**config.mk**
```make
export PLATFORM = asap7
export DESIGN_NAME = pipelined_adder_sub
export DESIGN_NICKNAME = d
export VERILOG_FILES = /design/src/rtl/pipelined_adder_sub.sv
export SDC_FILE = /design/constraint.sdc
export NUM_CORES = 1
export LEC_CHECK = 0
export BUFFER_PORTS_ARGS = -buffer_cell BUFx2_ASAP7_75t_R
export CAP_MARGIN = 20
export CORE_UTILIZATION = 43
export CORNER = TC
export CTS_CLUSTER_DIAMETER = 50
export DETAILED_ROUTE_END_ITERATION = 6
export HOLD_SLACK_MARGIN = 12.0
export PLACE_DENSITY = 0.66
export SLEW_MARGIN = 20
export SYNTH_ARGS = -nofsm -noshare
export SYNTH_HDL_FRONTEND = slang
export SYNTH_SLANG_ARGS = --single-unit
```
**constraint.sdc**
```tcl
# times in ps, capacitances in fF
create_clock -name clk -period 860 [get_ports clk]
set_input_delay 43 -clock clk [delete_from_list [all_inputs] [get_ports clk]]
set_output_delay 43 -clock clk [all_outputs]
set_load 0.5 [all_outputs]
```
**src/rtl/pipelined_adder_sub.sv**
```systemverilog
// Pipelined two's-complement adder/subtractor: WIDTH bits split into STAGES
// ripple segments, carry registered between segments, valid/ready on both sides.
module pipelined_adder_sub #(
  parameter int unsigned WIDTH  = 8,
  parameter int unsigned STAGES = 2
) (
  input  logic             clk,
  input  logic             rst_n,
  input  logic             in_valid,
  output logic             in_ready,
  input  logic [WIDTH-1:0] a,
  input  logic [WIDTH-1:0] b,
  input  logic             cin,
  input  logic             sub,
  output logic             out_valid,
  input  logic             out_ready,
  output logic [WIDTH-1:0] s,
  output logic             cout,
  output logic             ovf,
  output logic             zero
);

  localparam int unsigned SEG  = WIDTH / STAGES;
  localparam int unsigned LAST = STAGES - 1;

  if (WIDTH < 2) begin : g_bad_width
    $error("pipelined_adder_sub: WIDTH (%0d) must be at least 2", WIDTH);
  end
  if ((WIDTH % STAGES) != 0) begin : g_bad_stages
    $error("pipelined_adder_sub: STAGES (%0d) must divide WIDTH (%0d)", STAGES, WIDTH);
  end

  typedef struct packed {
    logic [WIDTH-1:0] sum;
    logic             c;     // carry out of the segment
    logic             cmsb;  // carry into the segment's top bit
  } seg_t;

  // Ripple one SEG-bit segment k of full-adder cells on top of the partial sum fs.
  function automatic seg_t seg_add(
    input int unsigned      k,
    input logic [WIDTH-1:0] fa,
    input logic [WIDTH-1:0] fb,
    input logic [WIDTH-1:0] fs,
    input logic             fc
  );
    seg_t r;
    logic ci;
    r.sum  = fs;
    r.c    = fc;
    r.cmsb = fc;
    for (int unsigned i = 0; i < SEG; i++) begin
      ci                = r.c;
      r.sum[k*SEG + i]  = fa[k*SEG + i] ^ fb[k*SEG + i] ^ ci;
      r.c               = ((fa[k*SEG + i] ^ fb[k*SEG + i]) & ci) |
                          (fa[k*SEG + i] & fb[k*SEG + i]);
      r.cmsb            = ci;
    end
    return r;
  endfunction

  logic                          adv;
  logic [WIDTH-1:0]              b_eff;
  logic                          c_eff;
  logic                          src_v;
  seg_t                          seg_r;

  logic [STAGES-1:0]             vld_q, vld_d;
  logic [STAGES-1:0]             cry_q, cry_d;
  logic [STAGES-1:0][WIDTH-1:0]  sum_q, sum_d;
  logic [STAGES-1:0][WIDTH-1:0]  opa_q, opa_d;
  logic [STAGES-1:0][WIDTH-1:0]  opb_q, opb_d;
  logic                          ovf_q, ovf_d;
  logic                          zero_q, zero_d;

  assign b_eff = sub ? ~b : b;
  assign c_eff = sub | cin;

  always_comb begin
    adv    = ~vld_q[LAST] | out_ready;
    vld_d  = vld_q;
    cry_d  = cry_q;
    sum_d  = sum_q;
    opa_d  = opa_q;
    opb_d  = opb_q;
    ovf_d  = ovf_q;
    zero_d = zero_q;

    src_v = in_valid;
    seg_r = seg_add(0, a, b_eff, '0, c_eff);
    if (adv) begin
      vld_d[0] = in_valid;
      if (in_valid) begin
        sum_d[0] = seg_r.sum;
        cry_d[0] = seg_r.c;
        opa_d[0] = a;
        opb_d[0] = b_eff;
      end
    end

    for (int unsigned k = 1; k < STAGES; k++) begin
      src_v = vld_q[k-1];
      seg_r = seg_add(k, opa_q[k-1], opb_q[k-1], sum_q[k-1], cry_q[k-1]);
      if (adv) begin
        vld_d[k] = vld_q[k-1];
        if (vld_q[k-1]) begin
          sum_d[k] = seg_r.sum;
          cry_d[k] = seg_r.c;
          opa_d[k] = opa_q[k-1];
          opb_d[k] = opb_q[k-1];
        end
      end
    end

    // seg_r/src_v now describe the final segment (stage 0 when STAGES=1).
    if (adv && src_v) begin
      ovf_d  = seg_r.cmsb ^ seg_r.c;
      zero_d = ~|seg_r.sum;
    end
  end

  always_ff @(posedge clk or negedge rst_n) begin
    if (!rst_n) begin
      vld_q  <= '0;
      cry_q  <= '0;
      sum_q  <= '0;
      opa_q  <= '0;
      opb_q  <= '0;
      ovf_q  <= 1'b0;
      zero_q <= 1'b0;
    end else begin
      vld_q  <= vld_d;
      cry_q  <= cry_d;
      sum_q  <= sum_d;
      opa_q  <= opa_d;
      opb_q  <= opb_d;
      ovf_q  <= ovf_d;
      zero_q <= zero_d;
    end
  end

  assign in_ready  = adv;
  assign out_valid = vld_q[LAST];
  assign s         = sum_q[LAST];
  assign cout      = cry_q[LAST];
  assign ovf       = ovf_q;
  assign zero      = zero_q;

endmodule

```
**asap7_excerpts/config.mk**
```make
# Some lines of asap7/config.mk
# The design's config.mk overrides what is set with ?=.
export DONT_USE_CELLS          = *x1p*_ASAP7* *xp*_ASAP7*
export DONT_USE_CELLS          += SDF* ICG*
export IO_PLACER_H             ?= M4
export IO_PLACER_V             ?= M5
export PLACE_DENSITY ?= 0.60
export MIN_ROUTING_LAYER       ?= M2
export MIN_CLK_ROUTING_LAYER   ?= M4
export MAX_ROUTING_LAYER       ?= M7
```
**asap7_excerpts/tech.lef**
```lef
# Some lines of asap7/lef/asap7_tech_1x_201209.lef
LAYER M1
  TYPE ROUTING ;
  DIRECTION VERTICAL ;
  PITCH 0.036 ;
  WIDTH 0.018 ;
END M1
LAYER M2
  TYPE ROUTING ;
  DIRECTION HORIZONTAL ;
  WIDTH 0.018 ;
  PITCH 0.045 0.036 ;
END M2
LAYER M3
  TYPE ROUTING ;
  DIRECTION VERTICAL ;
  PITCH 0.036 ;
  WIDTH 0.018 ;
END M3
LAYER M4
  TYPE ROUTING ;
  DIRECTION HORIZONTAL ;
  PITCH 0.048 ;
  WIDTH 0.024 ;
END M4
LAYER M5
  TYPE ROUTING ;
  DIRECTION VERTICAL ;
  PITCH 0.048 ;
  WIDTH 0.024 ;
END M5
LAYER M6
  TYPE ROUTING ;
  DIRECTION HORIZONTAL ;
  PITCH 0.064 ;
  WIDTH 0.032 ;
END M6
LAYER M7
  TYPE ROUTING ;
  DIRECTION VERTICAL ;
  PITCH 0.064 ;
  WIDTH 0.032 ;
  TYPE ROUTING ;
  DIRECTION VERTICAL ;
END M7
# Some lines of asap7/lef/asap7sc7p5t_28_R_1x_220121a.lef
SITE asap7sc7p5t
  CLASS CORE ;
  SIZE 0.054 BY 0.270 ;
END asap7sc7p5t
```
**asap7_excerpts/setRC.tcl**
```tcl
# Some lines of asap7/setRC.tcl
# Resistance in kohm and capacitance in fF, per um of wire. Final timing uses extracted values instead.
set_layer_rc -layer M2 -resistance 4.62311E-02 -capacitance 1.84542E-01
set_layer_rc -layer M3 -resistance 3.63251E-02 -capacitance 1.53955E-01
set_layer_rc -layer M4 -resistance 2.03083E-02 -capacitance 1.89434E-01
set_layer_rc -layer M5 -resistance 1.93005E-02 -capacitance 1.71593E-01
set_layer_rc -layer M6 -resistance 1.18619E-02 -capacitance 1.76146E-01
set_layer_rc -layer M7 -resistance 1.25311E-02 -capacitance 1.47030E-01
set_wire_rc -signal -resistance 3.23151E-02 -capacitance 1.73323E-01
set_wire_rc -clock -resistance 5.13971E-02 -capacitance 1.44549E-01
```
**asap7_excerpts/cells.lib**
```liberty
/* An excerpt, not the whole library; the values are those that the flow read. Cells: for some kinds
   of gate, the type with the most instances after synthesis (run 1). It also covers part of the
   worst setup path after layout (run 1). Some of that path's arcs have their delay table, in full.
   The other tables are samples, cut to their first index points. Units and nominal conditions, the
   same in each file, are given once. Everything else is left out. */
/* asap7/lib/NLDM/asap7sc7p5t_AO_RVT_TT_nldm_211120.lib.gz */
library (asap7sc7p5t_AO_RVT_TT_nldm_211120) {
  delay_model : table_lookup;
  capacitive_load_unit (1,ff);
  leakage_power_unit : "1pW";
  time_unit : "1ps";
  voltage_unit : "1V";
  nom_temperature : 25;
  nom_voltage : 0.7;
  operating_conditions (PVT_0P7V_25C) {
    process : 1;
    temperature : 25;
    voltage : 0.7;
  }
  cell (AOI21x1_ASAP7_75t_R) {
    area : 0.11664;
    leakage_power () {
      value : 126.959;
    }
    pin (Y) {
      direction : output;
      function : "(!A1 * !B) + (!A2 * !B)";
      max_capacitance : 23.04;
    }
    pin (A1) {
      direction : input;
      capacitance : 1.11252;
    }
    pin (A2) {
      direction : input;
      capacitance : 0.963289;
    }
    pin (B) {
      direction : input;
      capacitance : 1.13437;
    }
  }
}
/* asap7/lib/NLDM/asap7sc7p5t_INVBUF_RVT_TT_nldm_220122.lib.gz */
library (asap7sc7p5t_INVBUF_RVT_TT_nldm_211120) {
  cell (INVx1_ASAP7_75t_R) {
    area : 0.04374;
    leakage_power () {
      value : 51.1588;
    }
    pin (Y) {
      direction : output;
      function : "!A";
      max_capacitance : 46.08;
    }
    pin (A) {
      direction : input;
      capacitance : 0.619928;
    }
  }
}
/* asap7/lib/NLDM/asap7sc7p5t_OA_RVT_TT_nldm_211120.lib.gz */
library (asap7sc7p5t_OA_RVT_TT_nldm_211120) {
  cell (OA21x2_ASAP7_75t_R) {
    area : 0.10206;
    leakage_power () {
      value : 177.822;
    }
    pin (Y) {
      direction : output;
      function : "(A1 * B) + (A2 * B)";
      max_capacitance : 92.16;
    }
    pin (A1) {
      direction : input;
      capacitance : 0.554684;
    }
    pin (A2) {
      direction : input;
      capacitance : 0.584891;
    }
    pin (B) {
      direction : input;
      capacitance : 0.572654;
    }
  }
}
/* asap7/lib/NLDM/asap7sc7p5t_SEQ_RVT_TT_nldm_220123.lib */
library (asap7sc7p5t_SEQ_RVT_TT_nldm_220123) {
  power_lut_template (passive_power_template_7x1) {
    variable_1 : input_transition_time;
  }
  cell (DFFASRHQNx1_ASAP7_75t_R) {
    area : 0.37908;
    leakage_power () {
      value : 288.555;
    }
    pin (QN) {
      direction : output;
      function : "IQN";
      max_capacitance : 46.08;
    }
    pin (CLK) {
      direction : input;
      capacitance : 0.462899;
      internal_power () {
        when : "(!D * !RESETN * !SETN * !QN)";
        rise_power (passive_power_template_7x1) {
          index_1 ("5, 10");
          values ( \
            "0.267014, 0.264108" \
          );
        }
      }
    }
    pin (D) {
      direction : input;
      capacitance : 0.561679;
    }
    pin (RESETN) {
      direction : input;
      capacitance : 0.73979;
    }
    pin (SETN) {
      direction : input;
      capacitance : 1.07945;
    }
    ff (IQN,IQNN) {
      clear : "!SETN";
      clocked_on : "CLK";
      next_state : "!D";
      preset : "!RESETN";
    }
  }
}
/* asap7/lib/NLDM/asap7sc7p5t_SIMPLE_RVT_TT_nldm_211120.lib.gz */
library (asap7sc7p5t_SIMPLE_RVT_TT_nldm_211120) {
  lu_table_template (delay_template_7x7_x1) {
    variable_1 : input_net_transition;
    variable_2 : total_output_net_capacitance;
  }
  cell (AND5x1_ASAP7_75t_R) {
    area : 0.11664;
    pin (Y) {
      direction : output;
      function : "(A * B * C * D * E)";
      max_capacitance : 368.64;
      timing () {
        related_pin : "E";
        timing_sense : positive_unate;
        timing_type : combinational;
        cell_rise (delay_template_7x7_x1) {
          index_1 ("5, 10, 20, 40, 80, 160, 320");
          index_2 ("5.76, 11.52, 23.04, 46.08, 92.16, 184.32, 368.64");
          values ( \
            "60.6385, 84.1885, 129.857, 220.712, 402.285, 765.358, 1491.16", \
            "61.6169, 85.1596, 130.832, 221.673, 403.258, 766.331, 1492.13", \
            "63.2084, 86.7433, 132.407, 223.264, 404.848, 767.922, 1493.72", \
            "65.7611, 89.3145, 134.986, 225.854, 407.423, 770.498, 1496.3", \
            "69.8445, 93.4479, 139.169, 230.035, 411.609, 774.541, 1500.48", \
            "75.2529, 99.0913, 145.077, 236.026, 417.502, 780.467, 1506.36", \
            "82.703, 106.835, 152.879, 243.945, 425.784, 788.803, 1514.52" \
          );
        }
      }
    }
    pin (A) {
      direction : input;
      capacitance : 0.515454;
    }
    pin (B) {
      direction : input;
      capacitance : 0.467662;
    }
    pin (C) {
      direction : input;
      capacitance : 0.466734;
    }
    pin (D) {
      direction : input;
      capacitance : 0.468173;
    }
    pin (E) {
      direction : input;
      capacitance : 0.505024;
    }
  }
  cell (FAx1_ASAP7_75t_R) {
    area : 0.20412;
    pin (CON) {
      direction : output;
      function : "(!A * !B) + (!A * !CI) + (!B * !CI)";
      max_capacitance : 46.08;
    }
    pin (SN) {
      direction : output;
      function : "(A * B * !CI) + (A * !B * CI) + (!A * B * CI) + (!A * !B * !CI)";
      max_capacitance : 46.08;
      timing () {
        related_pin : "CI";
        timing_sense : non_unate;
        timing_type : combinational;
        cell_rise (delay_template_7x7_x1) {
          index_1 ("5, 10, 20, 40, 80, 160, 320");
          index_2 ("0.72, 1.44, 2.88, 5.76, 11.52, 23.04, 46.08");
          values ( \
            "34.3885, 47.2193, 72.7181, 123.609, 225.25, 428.707, 835.12", \
            "35.89, 48.6914, 74.2647, 125.187, 226.877, 430.037, 836.721", \
            "38.7299, 51.8091, 77.2825, 128.524, 230.091, 433.257, 839.835", \
            "44.0567, 57.8318, 83.7153, 134.337, 236.245, 439.271, 845.92", \
            "52.5308, 67.8266, 96.0809, 147.543, 248.952, 453.355, 860.197", \
            "63.9024, 82.0724, 114.234, 171.471, 275.354, 477.231, 886.614", \
            "78.4557, 100.234, 139.526, 206.513, 322.354, 530.306, 940.816" \
          );
        }
      }
    }
    pin (A) {
      direction : input;
      capacitance : 1.82696;
    }
    pin (B) {
      direction : input;
      capacitance : 1.99671;
    }
    pin (CI) {
      direction : input;
      capacitance : 1.49446;
    }
  }
}
```
======== Yosys cells after proc, flatten, opt, wreduce, memory -nomap -nowiden ========
Cells that the tools add are included.
storage, ports and cells
  flip-flop bits (word level) ............. 34
  input bits .............................. 22
  output and inout bits ................... 13
  logic and storage cells ................. 60
operators by class
  muxes and demuxes ....................... 1
  bitwise operators ....................... 45
  reduce and logical (&&, ||, !) cells .... 5
operator list
  kind                 count
  $xor A1 B1 Y1        17
  $and A1 B1 Y1        16
  $or A1 B1 Y1         10
  $mux W8              1
  $not A8 Y8           1
  $reduce_or A8 Y1     1
  $reduce_and A2 Y1    2
  $logic_and A1 B1 Y1  1
  $logic_not A1 Y1     1
  $not A1 Y1           1

======== Depth between registers and ports, before layout ========
Gate-level depths: netlist (run 1).
  depth in word-level cells ............... 11
  depth in mapped cells ................... 11
  mapped depth without buffers ............ 11

======== Least setup slack after synthesis (run 1) ========
OpenSTA, ideal clock, no wires.
  path kind ............................... register to register
  from .................................... register opa_q[4] in the netlist's numbering
  to ...................................... register zero_q (netlist: zero)
  setup time .............................. 19.0 ps
  arrival ................................. 346.7 ps
  data required time ...................... 841.0 ps
  slack ................................... 494.3 ps
  stages on the path, launching flop included .. 12
  buffers on the path ..................... 0
  clock period less this slack ............ 365.7 ps
  path through ............................ DFFASRHQNx1 INVx1 FAx1 INVx1 FAx1 INVx1 FAx1 INVx1 FAx1 AND4x1 AND5x1 AO21x1
between the ends
  word-level cells in the longest chain between the ends .. 10
  elaborated cells on any way between the ends .. 14
  classes of those cells .................. bitwise (12); reduce/logical (2)
ends and longest elaborated chain
  what                      line    source
  start: declaration        71      logic [STAGES-1:0][WIDTH-1:0] opa_q, opa_d;
  start signal: assignment  135     opa_q <= opa_d;
  $xor A1 B1 Y1             54, 55
  $and A1 B1 Y1             55      r.c = ((fa[k*SEG + i] ^ fb[k*SEG + i]) & ci) |
  $or A1 B1 Y1              55
  $and A1 B1 Y1             55
  $or A1 B1 Y1              55
  $and A1 B1 Y1             55
  $or A1 B1 Y1              55
  $xor A1 B1 Y1             54      r.sum[k*SEG + i] = fa[k*SEG + i] ^ fb[k*SEG + i] ^ ci;
  $reduce_or A8 Y1 (*)      118     zero_d = ~|seg_r.sum;
  $logic_not A1 Y1 (*)      118
  end signal: assignment    138     zero_q <= zero_d;
  end: declaration          74      logic zero_q, zero_d;
Mark *: on every way between the ends. The rest lies on a longest branch, timed or not.
A chain may end at the register's enable or synchronous reset.

======== Worst setup path after layout (run 1) ========
Same ends and word-level chain as after synthesis.

======== Use of the excerpt's cells after synthesis (run 1) ========
instances and area
  cell type                      count  area of all instances (µm²)
  INVx1                          28     1.225
  DFFASRHQNx1                    26     9.856
  OA21x2                         16     1.633
  AOI21x1                        12     1.400
  FAx1                           8      1.633
  AND5x1                         1      0.117
  types not in the excerpt (18)  45     5.132
  total                          136    20.995

======== Worst setup path after layout (run 1), arc by arc ========
Loads are pin plus wire capacitance. Wire resistance can move a delay away from a plain table lookup.
launch
  path kind ............................... register to register
  launch clock arrival .................... 49.4 ps
arc by arc
  cell type    arc        edges         wire delay to the input (ps)  input transition (ps)  fanout  load (fF)  cell delay (ps)  arrival at the output (ps)
  DFFASRHQNx1  CLK to QN  rise to rise  0.0                           41.0                   1       0.69       61.9             111.3
  INVx1        A to Y     rise to fall  0.1                           18.4                   2       2.77       17.3             128.7
  FAx1         B to CON   fall to rise  0.2                           22.8                   1       0.70       25.9             154.7
  INVx1        A to Y     rise to fall  0.0                           34.8                   1       1.55       17.1             171.9
  FAx1         CI to CON  fall to rise  0.1                           18.9                   1       0.73       22.8             194.8
  INVx1        A to Y     rise to fall  0.0                           35.2                   1       1.52       17.1             211.9
  FAx1         CI to CON  fall to rise  0.1                           18.9                   2       1.67       30.5             242.5
  INVx1        A to Y     rise to fall  0.1                           48.7                   1       1.56       19.7             262.2
  FAx1         CI to SN   fall to rise  0.1                           22.1                   2       1.88       60.0             322.3
  AND4x1       C to Y     rise to rise  0.1                           64.9                   1       0.64       38.0             360.4
  AND5x1       E to Y     rise to rise  0.1                           14.9                   1       0.60       41.3             401.8
  AO21x1       A2 to Y    rise to rise  0.0                           15.9                   1       0.71       20.0             421.8
end of the path
  arrival ................................. 421.8 ps
  data required time ...................... 893.1 ps
  slack ................................... 471.2 ps

==> metrics.csv, run 1 <==
stage;metric;value;unit
final_layout;final_cell_area;25.4;µm²
detailed_routing;dr.pass1.iters;2;
setup_path;r2r_slack;471;ps
pwr;fin_total_pwr;0.116;mW
timing;hold_ws;17.3;ps
final_layout;multi_input_area;8.86;µm²
final_layout;num-nets-final;225;
grt;grt_pass1_wl;588;µm
final_layout;syn_to_final_growth;21.0;%
cts;clock_latency;50;ps
setup_path;critical_path_class;reg2reg;
grt;gr-total-overflow;0;
timing;finalSetupViolCount;0;
placement;placedCellCount;239;
placement;place_congestion;0.486;
setup_path;worst-endpoint-arrival;422;ps
setup_path;crit_path_start_kind;flip-flop;
cts;clk_pin_slew;41;ps
grt;grt_use_total;5.85;%
logic_synthesis;synth.most_common_cell;INVx1;
cts;clock_path_buffers;2;
logic_synthesis;netlist_area;21.0;µm²
floorplan;row_count;25;
logic_synthesis;seq_area_frac_synth;46.9;%
logic_synthesis;ys.flop_type;DFFASRHQNx1;
setup_path;crit_slowest_cell;DFFASRHQNx1;
grt;grt_max_degree;27;
pwr;ir_drop;0.909;mV
cts;root_buffer;BUFx2;
logic_synthesis;avgSynthCellArea;0.154;µm²
detailed_routing;drtIter0Drc;37;
timing;finalSetupTns;0;ps
run_status;status;finished clean;
detailed_routing;wl_per_cell;1.43;µm
setup_path;required;893;ps
pwr;p_leak;15.1;nW
grt;first_global_vias;1341;
cts;htreeDepth;1;
timing;timing.final.crit_period;389;ps
timing;hold_viol_final;0;
final_layout;fin_cells;243;
flow_run;maxCapViolCount;0;
final_layout;fillers;253;
setup_path;reg2reg_depth;11;
detailed_routing;vias;1296;
floorplan;die-area;80.8;µm²
detailed_routing;totalWireLength;347;µm
setup_path;path_max_fanout;2;
floorplan;die_h;8.99;µm
final_layout;drive_gt1_share;39.4;%
floorplan;initial_core_util;45.0;%
floorplan;core;46.7;µm²
logic_synthesis;synth.distinct_cells;24;
timing;worstMarginPinSlew;115;ps
cts;cts.sinks;26;
logic_synthesis;yosysWarnings;1;
hold_path;min_path_type;in2async;
logic_synthesis;yosysTopAreaCell;DFFASRHQNx1;
timing;clock_skew;5.45;ps
setup_path;critPathMaxStageDelay;62;ps
timing;max_slew_margin;64.1;%
floorplan;pin_count;35;
logic_synthesis;yosys-top-cells-count;INVx1 (28), DFFASRHQNx1 (26), OA21x2 (16), AOI21x1 (12);
setup_path;end_kind;flip-flop;
logic_synthesis;yosys-top-cells-area;DFFASRHQNx1 (47%), FAx1 (7.8%), OA21x2 (7.8%);
final_layout;diodes;0;
placement;dpl_cell_area;25.1;µm²
setup_path;path_cells;INVx1, FAx1, INVx1, FAx1, INVx1, FAx1, INVx1, FAx1, AND4x1, AND5x1, AO21x1;
detailed_routing;drc;0;
cts;cts_inserted_buffers;3;
logic_synthesis;synth_top_area_share;46.9;%
timing;finalMaxSlewViolations;0;
detailed_routing;routed_via_density;5.33;
pwr;power.density;4580;nW/µm²
floorplan;fp.dieW;8.99;µm
detailed_routing;ant_nets;0;
cts;cts_tree;built;
final_layout;register_area;9.86;µm²
logic_synthesis;async_flop_share;100;%
placement;port_buffers;34;
timing;fmax;2570;MHz
logic_synthesis;ys_ff_latch;26;
timing;rsz0062_at_grt;no;
placement;dpl.hpwl;284;µm
logic_synthesis;syn_inst;136;
timing;timing.final.crit_share;45.2;%
registers in the layout (all words and copies together), names as in the netlist:
name and cells:
cry_q 2, opa_q 4, opb_q 4, ovf 1, s 8, seg_r 4, vld_q 2, zero 1
stage by stage:
stage | setup slack (ps) | util, %
after floorplan | 494 | -
after global routing | 457 | 54.5
after CTS | 468 | 54.5
after global placement | 487 | 53.8
final | 471 | 54.5
after detailed placement | 477 | 53.8
routing by layer:
layer | up-vias | wire length [µm] | track usage [%]
M7 | - | 0 | 0
M6 | 0 | 0 | 0
M5 | 0 | 14 | 2.14
M4 | 17 | 36 | 2.78
M3 | 71 | 172 | 11.6
M2 | 722 | 124 | 12.1
M1 | 486 | - | -
final timing paths:
| kind | from | endpoint |
|---|---|---|
| setup / recovery | opa_q[4] | zero |
| hold reg to reg | seg_r[4] | s[2] |
| max in group asynchronous | rst_n | seg_r[2] |
| min in group clk | a[7] | opa_q[7] |
| hold / removal | rst_n | s[6] |
| setup reg to reg | opa_q[4] | zero |
cells in the final DEF, fill, tap and decap left out:
cell	synthesis	routed
AND2x2	8	8
AND2x4	1	1
AND4x1	1	1
AND5x1	1	1
AO21x1	8	8
AOI21x1	12	12
BUFx2	2	38
DFFASRHQNx1	26	26
FAx1	8	8
INVx1	28	28
INVx5	1	1
NAND2x1	5	5
NAND2x2	1	1
NOR2x1	1	1
NOR2x2	1	1
OA21x2	16	16
OR2x2	1	1
OR3x1	1	1
TIEHIx1	1	26
XNOR2x2	5	5
XOR2x2	4	4
worst max-delay path, delay by kind of cell (launching register included):
family / cells / cell delay (ps)
simple gates: 2 / 79
flops: 1 / 62
compound gates: 1 / 20
buf+inv: 4 / 71
fa+ha+maj: 4 / 139
area by class of cell:
class / instances / area share, %
multi-input cells: 74 / 34.9
well taps: 50 / 5.74
clock buffers: 3 / 0.861
flip-flops and latches: 26 / 38.8
repair buffers: 35 / 10.0
inverters: 29 / 5.22
tie cells: 26 / 4.48
kinds of logic after synthesis:
family | count (synthesis) | synth area share [%]
DFF | 26 | 46.9
buffers and inverters | 35 | 10.6
and+or+nand+nor | 21 | 9.79
other | 1 | 0.208
AOI/OAI and AO/OA | 36 | 17.8
xor gates and xnor gates | 9 | 6.87
adders and majority gates | 8 | 7.78
where the power goes:
group / internal [mW] / leakage [nW] / switching, mW
Clock: 0.00367 / 0.205 / 0.00981
Sequential: 0.0467 / 4.75 / 0.00695
Combinational: 0.0255 / 10.2 / 0.0238
repair_timing:
item                                    in CTS  in global routing
hold buffers                                 1                  0
resized for setup                            0                  0
endpoints found under the hold margin       26                  0
endpoints found under the setup margin       0                  0
setup buffers                                0                  0
Note: power is estimated with default switching activity, not from simulation.
==> run 2, diff against run 1 <==
--- a/config.mk
+++ b/config.mk
@@ -5,6 +5,7 @@
 export SDC_FILE = /design/constraint.sdc
 export NUM_CORES = 1
 export LEC_CHECK = 0
+export ABC_AREA = 1
 export BUFFER_PORTS_ARGS = -buffer_cell BUFx2_ASAP7_75t_R
 export CAP_MARGIN = 20
 export CORE_UTILIZATION = 43
@@ -12,7 +13,7 @@
 export CTS_CLUSTER_DIAMETER = 50
 export DETAILED_ROUTE_END_ITERATION = 6
 export HOLD_SLACK_MARGIN = 12.0
-export PLACE_DENSITY = 0.66
+export PLACE_DENSITY = 0.65
 export SLEW_MARGIN = 20
 export SYNTH_ARGS = -nofsm -noshare
 export SYNTH_HDL_FRONTEND = slang
==> constraint.sdc (replaced) <==
# times in ps, capacitances in fF
create_clock -name clk -period 385 [get_ports clk]
set_input_delay 19.25 -clock clk [delete_from_list [all_inputs] [get_ports clk]]
set_output_delay 19.25 -clock clk [all_outputs]
set_load 0.5 [all_outputs]
==> run 2 against run 1 <==
Combinational power increased to 2.5 times the previous value. Global-route usage decreased by 0.19 points. Final cell count increased by 16%. Critical path type unchanged. Non-clock buffer count increased by 28. Design area increased by 12%. Largest cell class unchanged.
==> metrics.csv, run 2 <==
stage;metric;value;unit
final_layout;diodes;0;
logic_synthesis;avgSynthCellArea;0.148;µm²
floorplan;die_h;9.07;µm
setup_path;required;433;ps
setup_path;crit_path_start_kind;flip-flop;
grt;m3_usage;11.8;%
cts;htreeDepth;1;
setup_path;r2r_slack;21;ps
placement;placedCellCount;250;
logic_synthesis;synth.distinct_cells;17;
pwr;power.switching;0.106;mW
timing;finalSetupViolCount;0;
detailed_routing;totalWireLength;333;µm
grt;use_m4;2.28;%
detailed_routing;drtIter0Drc;31;
final_layout;fillers;271;
logic_synthesis;yosysWarnings;1;
run_status;status;finished clean;
pwr;internal-power;0.175;mW
final_layout;drive_gt1_share;34.5;%
placement;dpl.hpwl;271;µm
floorplan;pin_count;35;
pwr;power_frac_comb;44.7;%
timing;fmax;2750;MHz
logic_synthesis;netlist_area;21.5;µm²
timing;rsz0062_at_grt;no;
cts;clock_latency;50;ps
timing;timing.final.crit_period;364;ps
floorplan;initial_core_util;45.4;%
logic_synthesis;syn_inst;145;
floorplan;core;47.4;µm²
placement;place_congestion;0.503;
detailed_routing;routed_via_density;4.92;
flow_run;maxCapViolCount;0;
grt;grt_use_total;5.66;%
setup_path;path_max_fanout;2;
detailed_routing;drc;0;
cts;cts_tree;built;
setup_path;worst_r2r_endpoint;zero;
grt;grt_max_degree;27;
final_layout;largest_reg_flops;8;
timing;finalSetupTns;0;ps
cts;cts_inserted_buffers;3;
final_layout;fin_cells;282;
pwr;ir_drop;2.37;mV
timing;max_slew_margin;63.0;%
pwr;p_seq_share;41.1;%
timing;timing.final.crit_share;94.6;%
logic_synthesis;async_flop_share;100;%
setup_path;worst-endpoint-arrival;412;ps
final_layout;final_common_cell;BUFx2;
cts;clock_path_buffers;2;
detailed_routing;wl_per_cell;1.18;µm
grt;grt.m2_usage;11.4;%
logic_synthesis;ys_ff_latch;26;
grt;first_global_vias;1417;
detailed_routing;ant_nets;0;
timing;hold_viol_final;0;
cts;cts_resized;0;
final_layout;multi_input_area;9.43;µm²
cts;clk_pin_slew;42;ps
setup_path;reg2reg_depth;12;
floorplan;row_count;25;
logic_synthesis;yosysTopAreaCell;DFFASRHQNx1;
logic_synthesis;ys.flop_type;DFFASRHQNx1;
detailed_routing;vias;1388;
timing;worstMarginPinSlew;118;ps
pwr;power.density;9860;nW/µm²
logic_synthesis;synth_top_area_share;45.8;%
final_layout;num-nets-final;263;
final_layout;register_area;9.86;µm²
final_layout;syn_to_final_growth;32.1;%
pwr;p_leak;16.4;nW
floorplan;die-area;82.3;µm²
setup_path;r2r-start;opa_q[4];
setup_path;crit_end;zero;
cts;root_buffer;BUFx2;
setup_path;critical_path_class;reg2reg;
logic_synthesis;synth.most_common_cell;INVx1;
grt;grt_busiest_layer;M3;
logic_synthesis;yosys-top-cells-count;INVx1 (35), DFFASRHQNx1 (26), OAI21x1 (19), NAND2x1 (15), NOR2x1 (12);
logic_synthesis;seq_area_frac_synth;45.8;%
cts;cts.sinks;26;
pwr;switching_share;37.7;%
detailed_routing;dr.pass1.iters;2;
setup_path;timing.critical_path.from;opa_q[4];
setup_path;end_kind;flip-flop;
pwr;clockPowerShare;14.2;%
floorplan;fp.dieW;9.07;µm
final_layout;final_cell_mix;BUFx2 (65), INVx1 (35), DFFASRHQNx1 (26), TIEHIx1 (26), OAI21x1 (19);
timing;finalMaxSlewViolations;0;
hold_path;min_path_type;in2reg;
timing;clock_skew;5.33;ps
grt;grt_pass1_wl;583;µm
placement;port_buffers;34;
timing;hold_ws;14.2;ps
logic_synthesis;yosys-top-cells-area;DFFASRHQNx1 (46%), OAI21x1 (10%), FAx1 (7.6%);
grt;gr-total-overflow;0;
[run 2: cell types whose count changed after synthesis, moves of 8 or more]
cell	change
AND2x2	-8
OAI21x1	+19
NAND2x1	+10
NOR2x1	+11
OA21x2	-16
[run 2: how the worst min path moves through the flow]
stage          startpoint        to  slack [ps]  cells past startpoint
6_report             a[2]  seg_r[4]          14                      5
3_3_place_gp        rst_n  opb_q[7]          41                      1
5_1_grt              a[2]  seg_r[4]          14                      5
3_5_place_dp        rst_n  opb_q[7]          41                      1
2_1_floorplan       rst_n  cry_q[0]          -2                      0
4_1_cts              a[2]  seg_r[4]          13                      5
[run 2: kinds of logic (layout without fill, tap and decap cells)]
kind of cell / count (synthesis) / count (layout) / synth area share, %
flops: 26 / 26 / 45.8
fa+ha+maj: 8 / 8 / 7.59
other cells: 1 / 26 / 0.203
simple gates: 31 / 31 / 13.4
xor+xnor: 9 / 9 / 6.71
buf+inv: 40 / 102 / 10.1
compound gates: 30 / 30 / 16.1
[run 2: final cells by class]
type / instances / area share, %
timing repair buffer: 63 / 16.2
inverter: 35 / 5.39
tap: 50 / 5.13
tie: 26 / 4.00
multi-input combinational: 78 / 33.2
clock buffer: 4 / 1.39
sequential: 26 / 34.7
[run 2: stage by stage]
stage / total power, mW / setup WS, ps / cell area [µm²] / utilization (%)
final: 0.280 / 20.8 / 28.4 / 60.0
after detailed placement: 0.239 / 21.3 / 26.0 / 54.8
after floorplan: 0.211 / 39.8 / 22.6 / -
after global placement: 0.237 / 31.0 / 26.0 / 54.8
after global routing: 0.293 / 0.787 / 28.4 / 60.0
after CTS: 0.284 / 16.5 / 28.4 / 60.0
[run 2: critical path: stages, from the launching register on]
cell and delay, ps:
DFFASRHQNx1 70, INVx1 18, FAx1 25, INVx1 17
FAx1 22, INVx1 17, FAx1 30, INVx1 20
FAx1 72, NAND2x1 31, NOR2x1 15, NAND2x1 14
OAI21x1 10
[run 2: power by group through the flow]
stage	logic [mW]	clock network [mW]	registers (mW)
final	0.125	0.0398	0.115
after global routing	0.133	0.0431	0.117
after CTS	0.127	0.0412	0.115
after detailed placement	0.120	0	0.118
after global placement	0.119	0	0.118
after floorplan	0.0954	0	0.116
[run 2: per-layer routing]
| metal | share of wire [%] | wire length (µm) |
|---|---|---|
| M2 | 35 | 118 |
| M3 | 50 | 165 |
| M4 | 9.9 | 33 |
| M5 | 4.5 | 15 |
| M6 | 0 | 0 |
| M7 | 0 | 0 |
[run 2: repair_timing]
action                                 in CTS  in global routing
hold buffers                               28                  0
setup buffers                               0                  0
endpoints found under the hold margin      40                  0
